[config.mk]
export PLATFORM = ihp-sg13g2
export DESIGN_NAME = parity_frame_rx
export DESIGN_NICKNAME = d
export VERILOG_FILES = /design/src/rtl/definitions_pkg.sv /design/src/rtl/parity_frame_rx.sv
export SDC_FILE = /design/constraint.sdc
export NUM_CORES = 1
export LEC_CHECK = 0
export BUFFER_PORTS_ARGS = -buffer_cell sg13g2_buf_2
export CAP_MARGIN = 20
export CORE_MARGIN = 20
export CORE_UTILIZATION = 55
export DETAILED_ROUTE_END_ITERATION = 16
export PLACE_DENSITY = 0.77
export SETUP_SLACK_MARGIN = 0.02
export SYNTH_ARGS = -nofsm -noshare
export SYNTH_HDL_FRONTEND = slang
export SYNTH_SLANG_ARGS = --single-unit
[constraint.sdc]
create_clock -name clk -period 1.3 [get_ports clk]
set_input_delay 0.39 -clock clk [delete_from_list [all_inputs] [get_ports clk]]
set_output_delay 0.39 -clock clk [all_outputs]
set_load 0.05 [all_outputs]
[src/rtl/definitions_pkg.sv]
// Shared types for the serial receive path: the frame record handed to the
// downstream parity checker and the receiver FSM state encoding.
package definitions_pkg;

  // Received frame: four data bits plus the transported (unchecked) parity bit.
  typedef struct packed {
    logic [3:0] data;
    logic       parity_bit;
  } data_t;

  // Receiver FSM states, exported so observers can decode the debug port.
  typedef enum logic [2:0] {
    ST_IDLE      = 3'd0,
    ST_START     = 3'd1,
    ST_DATA      = 3'd2,
    ST_PARITY    = 3'd3,
    ST_STOP      = 3'd4,
    ST_WAIT_HIGH = 3'd5
  } rx_state_t;

endpackage

[src/rtl/parity_frame_rx.sv]
// parity_frame_rx: recovers start/4-data/parity/stop frames from an
// asynchronous idle-high serial line. Each bit is sampled at its midpoint.
// Good frames are delivered with a one-cycle valid strobe; a low stop bit
// gives a one-cycle error strobe and the receiver then waits for the line
// to return high before hunting for the next start bit.
//
// Output strobe semantics: frame_valid is high for exactly one cycle and
// frame_out carries the new frame in that same cycle; frame_out holds its
// value otherwise. frame_error is a one-cycle strobe that never coincides
// with frame_valid and leaves frame_out untouched. There is no back-pressure.
module parity_frame_rx #(
  parameter int CLKS_PER_BIT = 16
) (
  input  logic                        clk,
  input  logic                        rstN,
  input  logic                        serial_in,
  output definitions_pkg::data_t      frame_out,
  output logic                        frame_valid,
  output logic                        frame_error,
  output definitions_pkg::rx_state_t  state_dbg
);

  localparam int CNT_W = (CLKS_PER_BIT > 2) ? $clog2(CLKS_PER_BIT) : 1;
  // Last count of a full bit period, and of the half period to the start-bit middle.
  localparam logic [CNT_W-1:0] BIT_LAST  = CNT_W'(CLKS_PER_BIT - 1);
  localparam logic [CNT_W-1:0] HALF_LAST = CNT_W'(CLKS_PER_BIT / 2 - 1);

  logic                        sync1_q;
  logic                        rx_s;
  definitions_pkg::rx_state_t  state_q;
  logic [CNT_W-1:0]            cnt_q;
  logic [1:0]                  bit_cnt_q;
  logic [4:0]                  shift_q;
  definitions_pkg::data_t      frame_q;
  logic                        valid_q;
  logic                        error_q;

  // Two-flop synchronizer; resets to the idle-high line level.
  always_ff @(posedge clk or negedge rstN) begin
    if (!rstN) begin
      sync1_q <= 1'b1;
      rx_s    <= 1'b1;
    end else begin
      sync1_q <= serial_in;
      rx_s    <= sync1_q;
    end
  end

  // Receiver FSM with bit timing, shift register and registered output strobes.
  always_ff @(posedge clk or negedge rstN) begin
    if (!rstN) begin
      state_q   <= definitions_pkg::ST_IDLE;
      cnt_q     <= '0;
      bit_cnt_q <= '0;
      shift_q   <= '0;
      frame_q   <= '0;
      valid_q   <= 1'b0;
      error_q   <= 1'b0;
    end else begin
      valid_q <= 1'b0;
      error_q <= 1'b0;
      case (state_q)
        definitions_pkg::ST_IDLE: begin
          if (!rx_s) begin
            state_q <= definitions_pkg::ST_START;
            cnt_q   <= '0;
          end
        end

        // Re-check the line at mid start bit; a high level here is a glitch.
        definitions_pkg::ST_START: begin
          if (cnt_q == HALF_LAST) begin
            cnt_q     <= '0;
            bit_cnt_q <= '0;
            if (rx_s) begin
              state_q <= definitions_pkg::ST_IDLE;
            end else begin
              state_q <= definitions_pkg::ST_DATA;
            end
          end else begin
            cnt_q <= cnt_q + CNT_W'(1);
          end
        end

        // Data arrives LSB first: shift in at the top so data[0] ends at bit 0.
        definitions_pkg::ST_DATA: begin
          if (cnt_q == BIT_LAST) begin
            cnt_q     <= '0;
            shift_q   <= {rx_s, shift_q[4:1]};
            bit_cnt_q <= bit_cnt_q + 2'd1;
            if (bit_cnt_q == 2'd3) begin
              state_q <= definitions_pkg::ST_PARITY;
            end
          end else begin
            cnt_q <= cnt_q + CNT_W'(1);
          end
        end

        // The parity bit takes the top slot after the fifth shift.
        definitions_pkg::ST_PARITY: begin
          if (cnt_q == BIT_LAST) begin
            cnt_q   <= '0;
            shift_q <= {rx_s, shift_q[4:1]};
            state_q <= definitions_pkg::ST_STOP;
          end else begin
            cnt_q <= cnt_q + CNT_W'(1);
          end
        end

        definitions_pkg::ST_STOP: begin
          if (cnt_q == BIT_LAST) begin
            cnt_q <= '0;
            if (rx_s) begin
              frame_q.data       <= shift_q[3:0];
              frame_q.parity_bit <= shift_q[4];
              valid_q            <= 1'b1;
              state_q            <= definitions_pkg::ST_IDLE;
            end else begin
              error_q <= 1'b1;
              state_q <= definitions_pkg::ST_WAIT_HIGH;
            end
          end else begin
            cnt_q <= cnt_q + CNT_W'(1);
          end
        end

        // A held-low (break) line must not be mistaken for new start bits.
        definitions_pkg::ST_WAIT_HIGH: begin
          if (rx_s) begin
            state_q <= definitions_pkg::ST_IDLE;
          end
        end

        default: begin
          state_q <= definitions_pkg::ST_IDLE;
          cnt_q   <= '0;
        end
      endcase
    end
  end

  assign frame_out   = frame_q;
  assign frame_valid = valid_q;
  assign frame_error = error_q;
  assign state_dbg   = state_q;

endmodule

==> flow_metrics.env, run 1 <==
export IMPL_most_common_layout_cells="dfrbpq_1 (23), buf_2 (19), buf_1 (12)"
export IMPL_n_antenna_cell=0
export IMPL_ys_types=25
export IMPL_whs_ns=0.2055
export IMPL_crit_type="register to register"
export IMPL_rsz0062_at_grt="false"
export IMPL_synth_area_sq_um=2134
export IMPL_holdBufCountCts=0
export IMPL_n_tap_cell=0
export IMPL_setup_slack_ns=0.1010
export IMPL_die_w_um=102.3
export IMPL_drt_initial_drc_count=31
export IMPL_stdcell_count=142
export IMPL_grt_pass1_wl_um=5284
export IMPL_critPathMaxStageDelay_ns=0.26
export IMPL_r2r_end="frame_out[2]"
export IMPL_die_area_sq_um=10460
export IMPL_cp_start_kind="register"
export IMPL_num_vias=927
export IMPL_wl_metal2_um=1686
export IMPL_synth_ff_latch_count=23
export IMPL_grt_max_degree=9
export IMPL_status="finished clean"
export IMPL_dr_wl_metal3_um=1446
export IMPL_leakagePower_nw=86.62
export IMPL_dp_final_hpwl_um=2506
export IMPL_crit_slowest_cell="dfrbpq_1"
export IMPL_clk_path_buf_depth=2
export IMPL_dp_cells=136
export IMPL_synth_top_area_share_pct=52.81
export IMPL_clk_pin_slew_ns=0.07
export IMPL_cts_setup_buffers=0
export IMPL_cts_resized=0
export IMPL_synth_top_cells_by_area="dfrbpq_1 (53%), mux2_1 (7.7%), o21ai_1 (4.3%), a21oi_1 (3.8%), nand2_1 (3.1%)"
export IMPL_p_total_mw=2.013
export IMPL_core_sq_um=3511
export IMPL_avgSynthCellArea_sq_um=17.93
export IMPL_n_fill_cell=182
export IMPL_port_buffers=12
export IMPL_row_count=15
export IMPL_grt_pass1_vias=906
export IMPL_max_freq_ghz=0.8340
export IMPL_postLayoutCoreUtil_pct=65.12
export IMPL_wire_per_inst_um=22.82
export IMPL_finalCriticalPeriod_ns=1.199
export IMPL_avgViaCountPerCell=6.528
export IMPL_drive_above_1_share_pct=14.79
export IMPL_place_area_sq_um=2235
export IMPL_hold_start="sync1_q"
export IMPL_cts_buffers=5
export IMPL_synth_seq_area_share_pct=52.81
export IMPL_detailroute_wirelength_metal4_um=93
export IMPL_synthesis_nets=122
export IMPL_ant_nets=0
export IMPL_timing_setup_tns_ns=0
export IMPL_cap_violations=0
export IMPL_dp_slack_ns=0.1393
export IMPL_syn_to_final_growth_pct=7.143
export IMPL_crit_reg2reg_launch="cnt_q[0]"
export IMPL_drt_total_wl_um=3241
export IMPL_cts_root_buffer="buf_2"
export IMPL_post_route_period_util_pct=92.23
export IMPL_p_per_area_nw_per_um2=880.6
export IMPL_die_y_um=102.3
export IMPL_whs_path_depth=0
export IMPL_hold_path_end="rx_s"
export IMPL_first_pass_iters=4
export IMPL_required_ns=1.37
export IMPL_grt_usage_pct=4.491
export IMPL_cp_cell_sequence="and3_1, nand3_1, nand3b_1, buf_1, mux2_1"
export IMPL_synth_cells=119
export IMPL_antenna_found_initial=0
export IMPL_critical_path_max_fanout=8
export IMPL_vdd_drop_max_mv=6.555
export IMPL_place_congestion=0.4723
export IMPL_synth_main_ff_cell="dfrbpq_1"
export IMPL_hold_viol=0
export IMPL_num_nets_final=146
export IMPL_drc=0
export IMPL_yosys_area_top_type="dfrbpq_1"
export IMPL_cp_end_kind="register"
export IMPL_yosysWarnings=1
export IMPL_tightest_slew_ns=0.3276
export IMPL_max_slew_margin_pct=86.94
export IMPL_drv_fanout=0
export IMPL_setup_viol=0
export IMPL_worstPathArrival_ns=1.27
export IMPL_final_cell_area_sq_um=2286
export IMPL_mostFrequentLayoutCell="dfrbpq_1"
export IMPL_reg2regPathDepth=5
export IMPL_clock_latency_ns=0.19
export IMPL_initial_core_util_pct=60.78
export IMPL_finalMaxSlewViolations=0
export IMPL_cts_max_level=2
export IMPL_ios=13
export IMPL_ff2ff_setup_slack_ns=0.10
export IMPL_hold_path_class="register to register"
export IMPL_final_setup_skew_ns=0.007253
export IMPL_numClockSinks=23
export IMPL_cts_tree="done"
export IMPL_grt_overflow_total=0
worst max-delay path by stage:
stage	from	to	depth (start not counted)
CTS	cnt_q[0]	frame_out[2]	5
detailed placement	cnt_q[0]	frame_out[2]	5
finish	cnt_q[0]	frame_out[2]	5
global route	cnt_q[0]	frame_out[2]	5
floorplan	state_dbg[2]	frame_out[0]	5
global placement	cnt_q[0]	frame_out[4]	5
critical path: cells and delay by family (launching register included):
family                 cells  cell delay (ns)
buffers and inverters      1             0.16
multiplexers               1             0.16
flip-flops                 1             0.26
AND/OR/NAND/NOR            3             0.50
layout make-up:
class	count	area (sq um)	area share [%]
clock buffer	5	45.36	1.984
clock inverter	1	5.443	0.2381
inverter	6	32.66	1.429
multi-input combinational	81	861.8	37.70
sequential	23	1127	49.29
timing repair buffer	26	214.1	9.365
cell usage after synthesis, drive strengths merged, types with 4 or more instances:
| master | count |
|---|---|
| dfrbpq | 23 |
| o21ai | 10 |
| a21oi | 9 |
| buf | 9 |
| mux2 | 9 |
| nand2 | 9 |
| inv | 6 |
| nor2 | 5 |
| nor3 | 5 |
| a21o | 4 |
| a221oi | 4 |
| nand2b | 4 |
kinds of logic after synthesis:
kind of cell,Yosys count,synth area share [%]
and+or+nand+nor,42,18.03
DFF,23,52.81
buffers and inverters,15,6.803
AOI/OAI and AO/OA,30,14.71
muxes,9,7.653
routing by layer:
metal	up-vias	part of all wire, %	GRT usage [%]
Metal5	-	0.43	0
Metal3	21	45	7.661
Metal1	486	-	-
Metal2	418	52	10.67
Metal4	2	2.9	0
state kept, by name, summed over array words and instances (netlist names):
| signal | flops |
|---|---|
| frame_out | 5 |
| bit_cnt_q | 2 |
| cnt_q | 4 |
| rx_s | 1 |
| shift_q | 5 |
| sync1_q | 1 |
| frame_valid | 1 |
| state_dbg | 3 |
| frame_error | 1 |
where the power goes:
group | switching (mW) | internal [mW]
logic | 0.341 | 0.219
clock network | 0.140 | 0.0793
registers | 0.0936 | 1.14
No activity file was read; power rests on OpenSTA's default activity.
==> inputs of run 2 (changes only) <==
--- a/config.mk
+++ b/config.mk
@@ -9,6 +9,7 @@
 export CAP_MARGIN = 20
 export CORE_MARGIN = 20
 export CORE_UTILIZATION = 55
+export CTS_BUF_LIST = sg13g2_buf_8
 export DETAILED_ROUTE_END_ITERATION = 16
 export PLACE_DENSITY = 0.77
 export SETUP_SLACK_MARGIN = 0.02
==> run 2 against run 1 <==
Final cell count stayed put. Power is 12% higher. Via count is 0.32% lower. Critical path depth stayed put. Core utilization is 2.1 points higher. Combinational power hardly changed. Sequential power hardly changed. Critical endpoint unchanged. Largest cell class unchanged.
==> flow_metrics.env, run 2 (same netlist as run 1, synthesis figures left out) <==
export IMPL_num_nets_final=146
export IMPL_grt_max_degree=9
export IMPL_wl_metal2_um=1718
export IMPL_ios=13
export IMPL_numClockSinks=23
export IMPL_cp_end_kind="register"
export IMPL_avgViaCountPerCell=6.507
export IMPL_leakagePower_nw=86.01
export IMPL_grt_usage_pct=4.619
export IMPL_dr_wl_metal3_um=1463
export IMPL_cts_tree="done"
export IMPL_timing_setup_tns_ns=0
export IMPL_finalMaxSlewViolations=0
export IMPL_wire_per_inst_um=23.25
export IMPL_cts_root_buffer="buf_8"
export IMPL_rsz0062_at_grt="false"
export IMPL_cts_max_level=2
export IMPL_grt_overflow_total=0
export IMPL_grt_pass1_vias=910
export IMPL_cts_setup_buffers=0
export IMPL_cap_violations=0
export IMPL_final_setup_skew_ns=0.002182
export IMPL_initial_core_util_pct=60.78
export IMPL_stdcell_count=142
export IMPL_setup_viol=0
export IMPL_worstPathArrival_ns=1.21
export IMPL_tightest_slew_ns=0.3259
export IMPL_drc=0
export IMPL_n_tap_cell=0
export IMPL_holdBufCountCts=0
export IMPL_ant_nets=0
export IMPL_critical_path_max_fanout=8
export IMPL_finalCriticalPeriod_ns=1.188
export IMPL_critPathMaxStageDelay_ns=0.24
export IMPL_crit_slowest_cell="dfrbpq_1"
export IMPL_drt_initial_drc_count=64
export IMPL_p_total_mw=2.257
export IMPL_syn_to_final_growth_pct=10.54
export IMPL_status="finished clean"
export IMPL_cp_start_kind="register"
export IMPL_most_common_layout_cells="dfrbpq_1 (23), buf_2 (14), buf_1 (12)"
export IMPL_port_buffers=12
export IMPL_drive_above_1_share_pct=14.79
export IMPL_core_sq_um=3511
export IMPL_antenna_found_initial=0
export IMPL_die_area_sq_um=10460
export IMPL_p_per_area_nw_per_um2=956.9
export IMPL_vdd_drop_max_mv=4.278
export IMPL_row_count=15
export IMPL_max_slew_margin_pct=87.00
export IMPL_routed_top_layer="Metal4"
export IMPL_hold_viol=0
export IMPL_critical_path_top_delay_family="simple AND/OR/NAND/NOR gates"
export IMPL_dp_final_hpwl_um=2506
export IMPL_cts_resized=0
export IMPL_detailroute_wirelength_metal4_um=120
export IMPL_die_y_um=102.3
export IMPL_clk_path_buf_depth=2
export IMPL_cts_buffers=5
export IMPL_clk_pin_slew_ns=0.03
export IMPL_drv_fanout=0
export IMPL_first_pass_iters=4
export IMPL_n_fill_cell=170
export IMPL_cp_num_buf_inv=1
export IMPL_drt_total_wl_um=3302
export IMPL_place_congestion=0.4723
export IMPL_mostFrequentLayoutCell="dfrbpq_1"
export IMPL_cp_cell_sequence="and3_1, nand3_1, nand3b_1, buf_1, mux2_1"
export IMPL_hold_path_class="register to register"
export IMPL_dp_cells=136
export IMPL_required_ns=1.32
export IMPL_grt_pass1_wl_um=5356
export IMPL_clock_latency_ns=0.14
export IMPL_max_freq_ghz=0.8416
export IMPL_whs_ns=0.1950
export IMPL_post_route_period_util_pct=91.40
export IMPL_num_vias=924
export IMPL_crit_type="register to register"
export IMPL_n_antenna_cell=0
export IMPL_die_w_um=102.3
[run 2: per-layer routing]
| layer | up-vias | track usage (%) |
|---|---|---|
| Metal1 | 490 | - |
| Metal2 | 410 | 11.22 |
| Metal3 | 24 | 7.695 |
| Metal4 | 0 | 0 |
| Metal5 | - | 0 |
[run 2: layout make-up]
class	instances	area, sq um	area share (%)
clock inverters	1	5.443	0.2308
repair buffers	26	214.1	9.077
multi-input cells	81	861.8	36.54
flip-flops and latches	23	1127	47.77
inverters	6	32.66	1.385
clock buffers	5	117.9	5.000
[run 2: worst register-to-register path, stage delays in order, from the launching register on]
cell	delay (ns)
dfrbpq_1	0.24
and3_1	0.24
nand3_1	0.14
nand3b_1	0.12
buf_1	0.16
mux2_1	0.16
[run 2: metrics by stage]
step	cell area, sq um	utilization (%)	worst slack, ns
after detailed placement	2235	63.67	0.1393
after global placement	2235	63.67	0.1870
after CTS	2359	67.18	0.1262
final	2359	67.18	0.1118
after global routing	2359	67.18	0.04084
after floorplan	2134	-	0.2309
[run 2: worst paths after layout]
check                          from           end  slack [ns]  depth (start not counted)
max                        cnt_q[0]  frame_out[2]        0.11                          5
min                         sync1_q          rx_s        0.19                          0
max reg2reg                cnt_q[0]  frame_out[2]        0.11                          5
min reg2reg                 sync1_q          rx_s        0.19                          0
max in group asynchronous      rstN  state_dbg[2]        0.55                          2
min in group asynchronous      rstN    shift_q[3]        0.47                          1
[run 2: power by group]
group | internal (mW) | switching, mW | total [mW]
Combinational | 0.219 | 0.340 | 0.559
Sequential | 1.15 | 0.0942 | 1.24
Clock | 0.286 | 0.168 | 0.453
Total | 1.66 | 0.602 | 2.26
==> inputs of run 3 (changes only) <==
--- a/config.mk
+++ b/config.mk
@@ -5,13 +5,15 @@
 export SDC_FILE = /design/constraint.sdc
 export NUM_CORES = 1
 export LEC_CHECK = 0
+export ABC_AREA = 1
 export BUFFER_PORTS_ARGS = -buffer_cell sg13g2_buf_2
 export CAP_MARGIN = 20
-export CORE_MARGIN = 20
-export CORE_UTILIZATION = 55
+export CORE_AREA = 20 20 83 86
 export CTS_BUF_LIST = sg13g2_buf_8
 export DETAILED_ROUTE_END_ITERATION = 16
-export PLACE_DENSITY = 0.77
+export DIE_AREA = 0 0 103 106
+export MAX_ROUTING_LAYER = Metal4
+export PLACE_DENSITY = 0.71
 export SETUP_SLACK_MARGIN = 0.02
 export SYNTH_ARGS = -nofsm -noshare
 export SYNTH_HDL_FRONTEND = slang
==> run 3 against run 2 <==
Sequential cell count did not move. Clock skew is 0.00074 ns lower. Synthesized cell count grew 3.4%. Via count decreased by 14%. Largest power group unchanged. Final cell count rose by 1.4%. Critical path type unchanged. Final area down 7.8%. Worst setup slack improved by 0.12 ns. Maximum frequency rose by 11%. Clock-buffer cell count unchanged. Critical endpoint is now frame_out[4].
==> flow_metrics.env, run 3 <==
export IMPL_grt_pass1_wl_um=4687
export IMPL_max_slew_margin_pct=91.06
export IMPL_drive_above_1_share_pct=16.67
export IMPL_vdd_drop_max_mv=6.967
export IMPL_cp_num_buf_inv=1
export IMPL_clk_path_buf_depth=2
export IMPL_ff2ff_setup_slack_ns=0.23
export IMPL_finalMaxSlewViolations=0
export IMPL_first_pass_iters=4
export IMPL_grt_max_degree=9
export IMPL_synth_seq_area_share_pct=58.42
export IMPL_synth_area_sq_um=1929
export IMPL_cts_tree="done"
export IMPL_holdBufCountCts=0
export IMPL_max_freq_ghz=0.9350
export IMPL_num_vias=794
export IMPL_hold_path_class="register to register"
export IMPL_synth_compound_area_share_pct=9.878
export IMPL_cts_resized=0
export IMPL_grt_pass1_vias=812
export IMPL_synth_xor_area_share_pct=0.7526
export IMPL_muxShareOfSynthArea_pct=0
export IMPL_final_setup_skew_ns=0.001437
export IMPL_critPathMaxStageDelay_ns=0.20
export IMPL_tightest_slew_ns=0.2241
export IMPL_wl_metal2_um=1554
export IMPL_cp_start_kind="register"
export IMPL_cap_violations=0
export IMPL_synth_cells=123
export IMPL_yosysMostFrequentCell="nand2_1"
export IMPL_cp_end_kind="register"
export IMPL_leakagePower_nw=105.6
export IMPL_wire_per_inst_um=19.14
export IMPL_finalCriticalPeriod_ns=1.070
export IMPL_cts_setup_buffers=0
export IMPL_p_per_area_nw_per_um2=916.5
export IMPL_antenna_found_initial=0
export IMPL_die_area_sq_um=10920
export IMPL_synthTopCellsByCount="nand2_1 (26), dfrbpq_1 (23), inv_1 (18), o21ai_1 (15), nor2_1 (12)"
export IMPL_synthesis_nets=126
export IMPL_grt_usage_pct=5.536
export IMPL_place_congestion=0.5909
export IMPL_detailroute_wirelength_metal4_um=80
export IMPL_syn_to_final_growth_pct=12.70
export IMPL_synth_comb_area_leader="simple AND/OR/NAND/NOR gates"
export IMPL_core_sq_um=3774
export IMPL_row_count=16
export IMPL_synth_top_area_share_pct=58.42
export IMPL_hold_viol=0
export IMPL_cts_root_buffer="buf_8"
export IMPL_synth_ff_latch_count=23
export IMPL_crit_type="register to register"
export IMPL_ios=13
export IMPL_initial_core_util_pct=51.11
export IMPL_crit_slowest_cell="dfrbpq_1"
export IMPL_worstPathArrival_ns=1.08
export IMPL_most_common_layout_cells="nand2_1 (26), dfrbpq_1 (23), inv_1 (19)"
export IMPL_setup_viol=0
export IMPL_ant_nets=0
export IMPL_grt_overflow_total=0
export IMPL_timing_setup_tns_ns=0
export IMPL_critical_path_top_delay_family="simple AND/OR/NAND/NOR gates"
export IMPL_drv_fanout=0
export IMPL_mostFrequentLayoutCell="nand2_1"
export IMPL_clock_latency_ns=0.14
export IMPL_yosysWarnings=1
export IMPL_avgViaCountPerCell=5.514
export IMPL_yosys_area_top_type="dfrbpq_1"
export IMPL_status="finished clean"
export IMPL_numClockSinks=23
export IMPL_die_w_um=103
export IMPL_cts_max_level=2
export IMPL_die_y_um=106
export IMPL_post_route_period_util_pct=82.27
export IMPL_yosys_area_share_simple_pct=24.27
export IMPL_critical_path_max_fanout=7
export IMPL_n_antenna_cell=0
export IMPL_num_nets_final=148
export IMPL_required_ns=1.31
export IMPL_dp_cells=138
export IMPL_dr_wl_metal3_um=1122
export IMPL_stdcell_count=144
export IMPL_synth_main_ff_cell="dfrbpq_1"
export IMPL_drt_initial_drc_count=64
export IMPL_n_tap_cell=0
export IMPL_synth_top_cells_by_area="dfrbpq_1 (58%), nand2_1 (9.8%), o21ai_1 (7.1%), inv_1 (5.1%), nor2_1 (4.5%)"
export IMPL_rsz0062_at_grt="false"
export IMPL_ys_types=19
export IMPL_port_buffers=12
export IMPL_drc=0
export IMPL_dp_final_hpwl_um=2217
export IMPL_avgSynthCellArea_sq_um=15.68
export IMPL_clk_pin_slew_ns=0.03
export IMPL_cts_buffers=5
export IMPL_drt_total_wl_um=2756
export IMPL_cp_cell_sequence="nand3_1, nor2b_2, nand3_1, buf_1, o21ai_1"
export IMPL_path_common_cell="nand3_1"
-- run 3: changes by cell type in the layout (fill, tap and decap cells not counted), sizes merged, moves of 5 or more --
cell	delta
mux2	-9
nor2	+9
nand2	+19
buf	-9
inv	+13
o21ai	+5
-- run 3: kinds of logic (layout without fill, tap and decap cells) --
kind of cell,after synthesis,in the layout
and+or+nand+nor,57,57
DFF,23,23
AOI/OAI and AO/OA,21,21
buffers and inverters,21,42
xor gates and xnor gates,1,1
-- run 3: power by group --
group / switching [mW] / internal, mW
clock: 0.158 / 0.285
sequential: 0.0553 / 1.07
combinational: 0.278 / 0.142
total: 0.492 / 1.50
-- run 3: worst paths after layout --
| path | from | to | cells past startpoint |
|---|---|---|---|
| max | cnt_q[2] | frame_out[4] | 5 |
| min | sync1_q | rx_s | 0 |
| max reg2reg | cnt_q[2] | frame_out[4] | 5 |
| min reg2reg | sync1_q | rx_s | 0 |
| max in group asynchronous | rstN | state_dbg[0] | 2 |
| min in group asynchronous | rstN | cnt_q[0] | 1 |
-- run 3: stage by stage --
step                power (mW)  instance area [sq um]  setup slack (ns)  utilization [%]  hold WS [ns]
finish                   1.992                   2174            0.2305            57.60        0.1917
global route             2.094                   2174            0.1109            57.60        0.2017
CTS                      1.999                   2174            0.2355            57.60        0.1920
detailed placement       1.552                   2050            0.2510            54.33        0.1842
global placement         1.536                   2050            0.2981            54.33        0.1841
floorplan                1.447                   1929            0.2910                -        0.1836
-- run 3: per-layer routing --
layer   track usage, %  up-vias  share of wire, %
Metal1               -      451                 -
Metal2           10.80      326                56
Metal3           5.662       17                41
Metal4         0.09195        0               2.9
Metal5               -        -                 0
-- run 3: cell type report --
cell class                 instances  area [sq um]
fill                             229          1600
sequential                        23          1127
multi-input combinational         79         673.1
timing repair buffer              17         145.2
clock buffer                       5         117.9
inverter                          19         105.2
clock inverter                     1         5.443
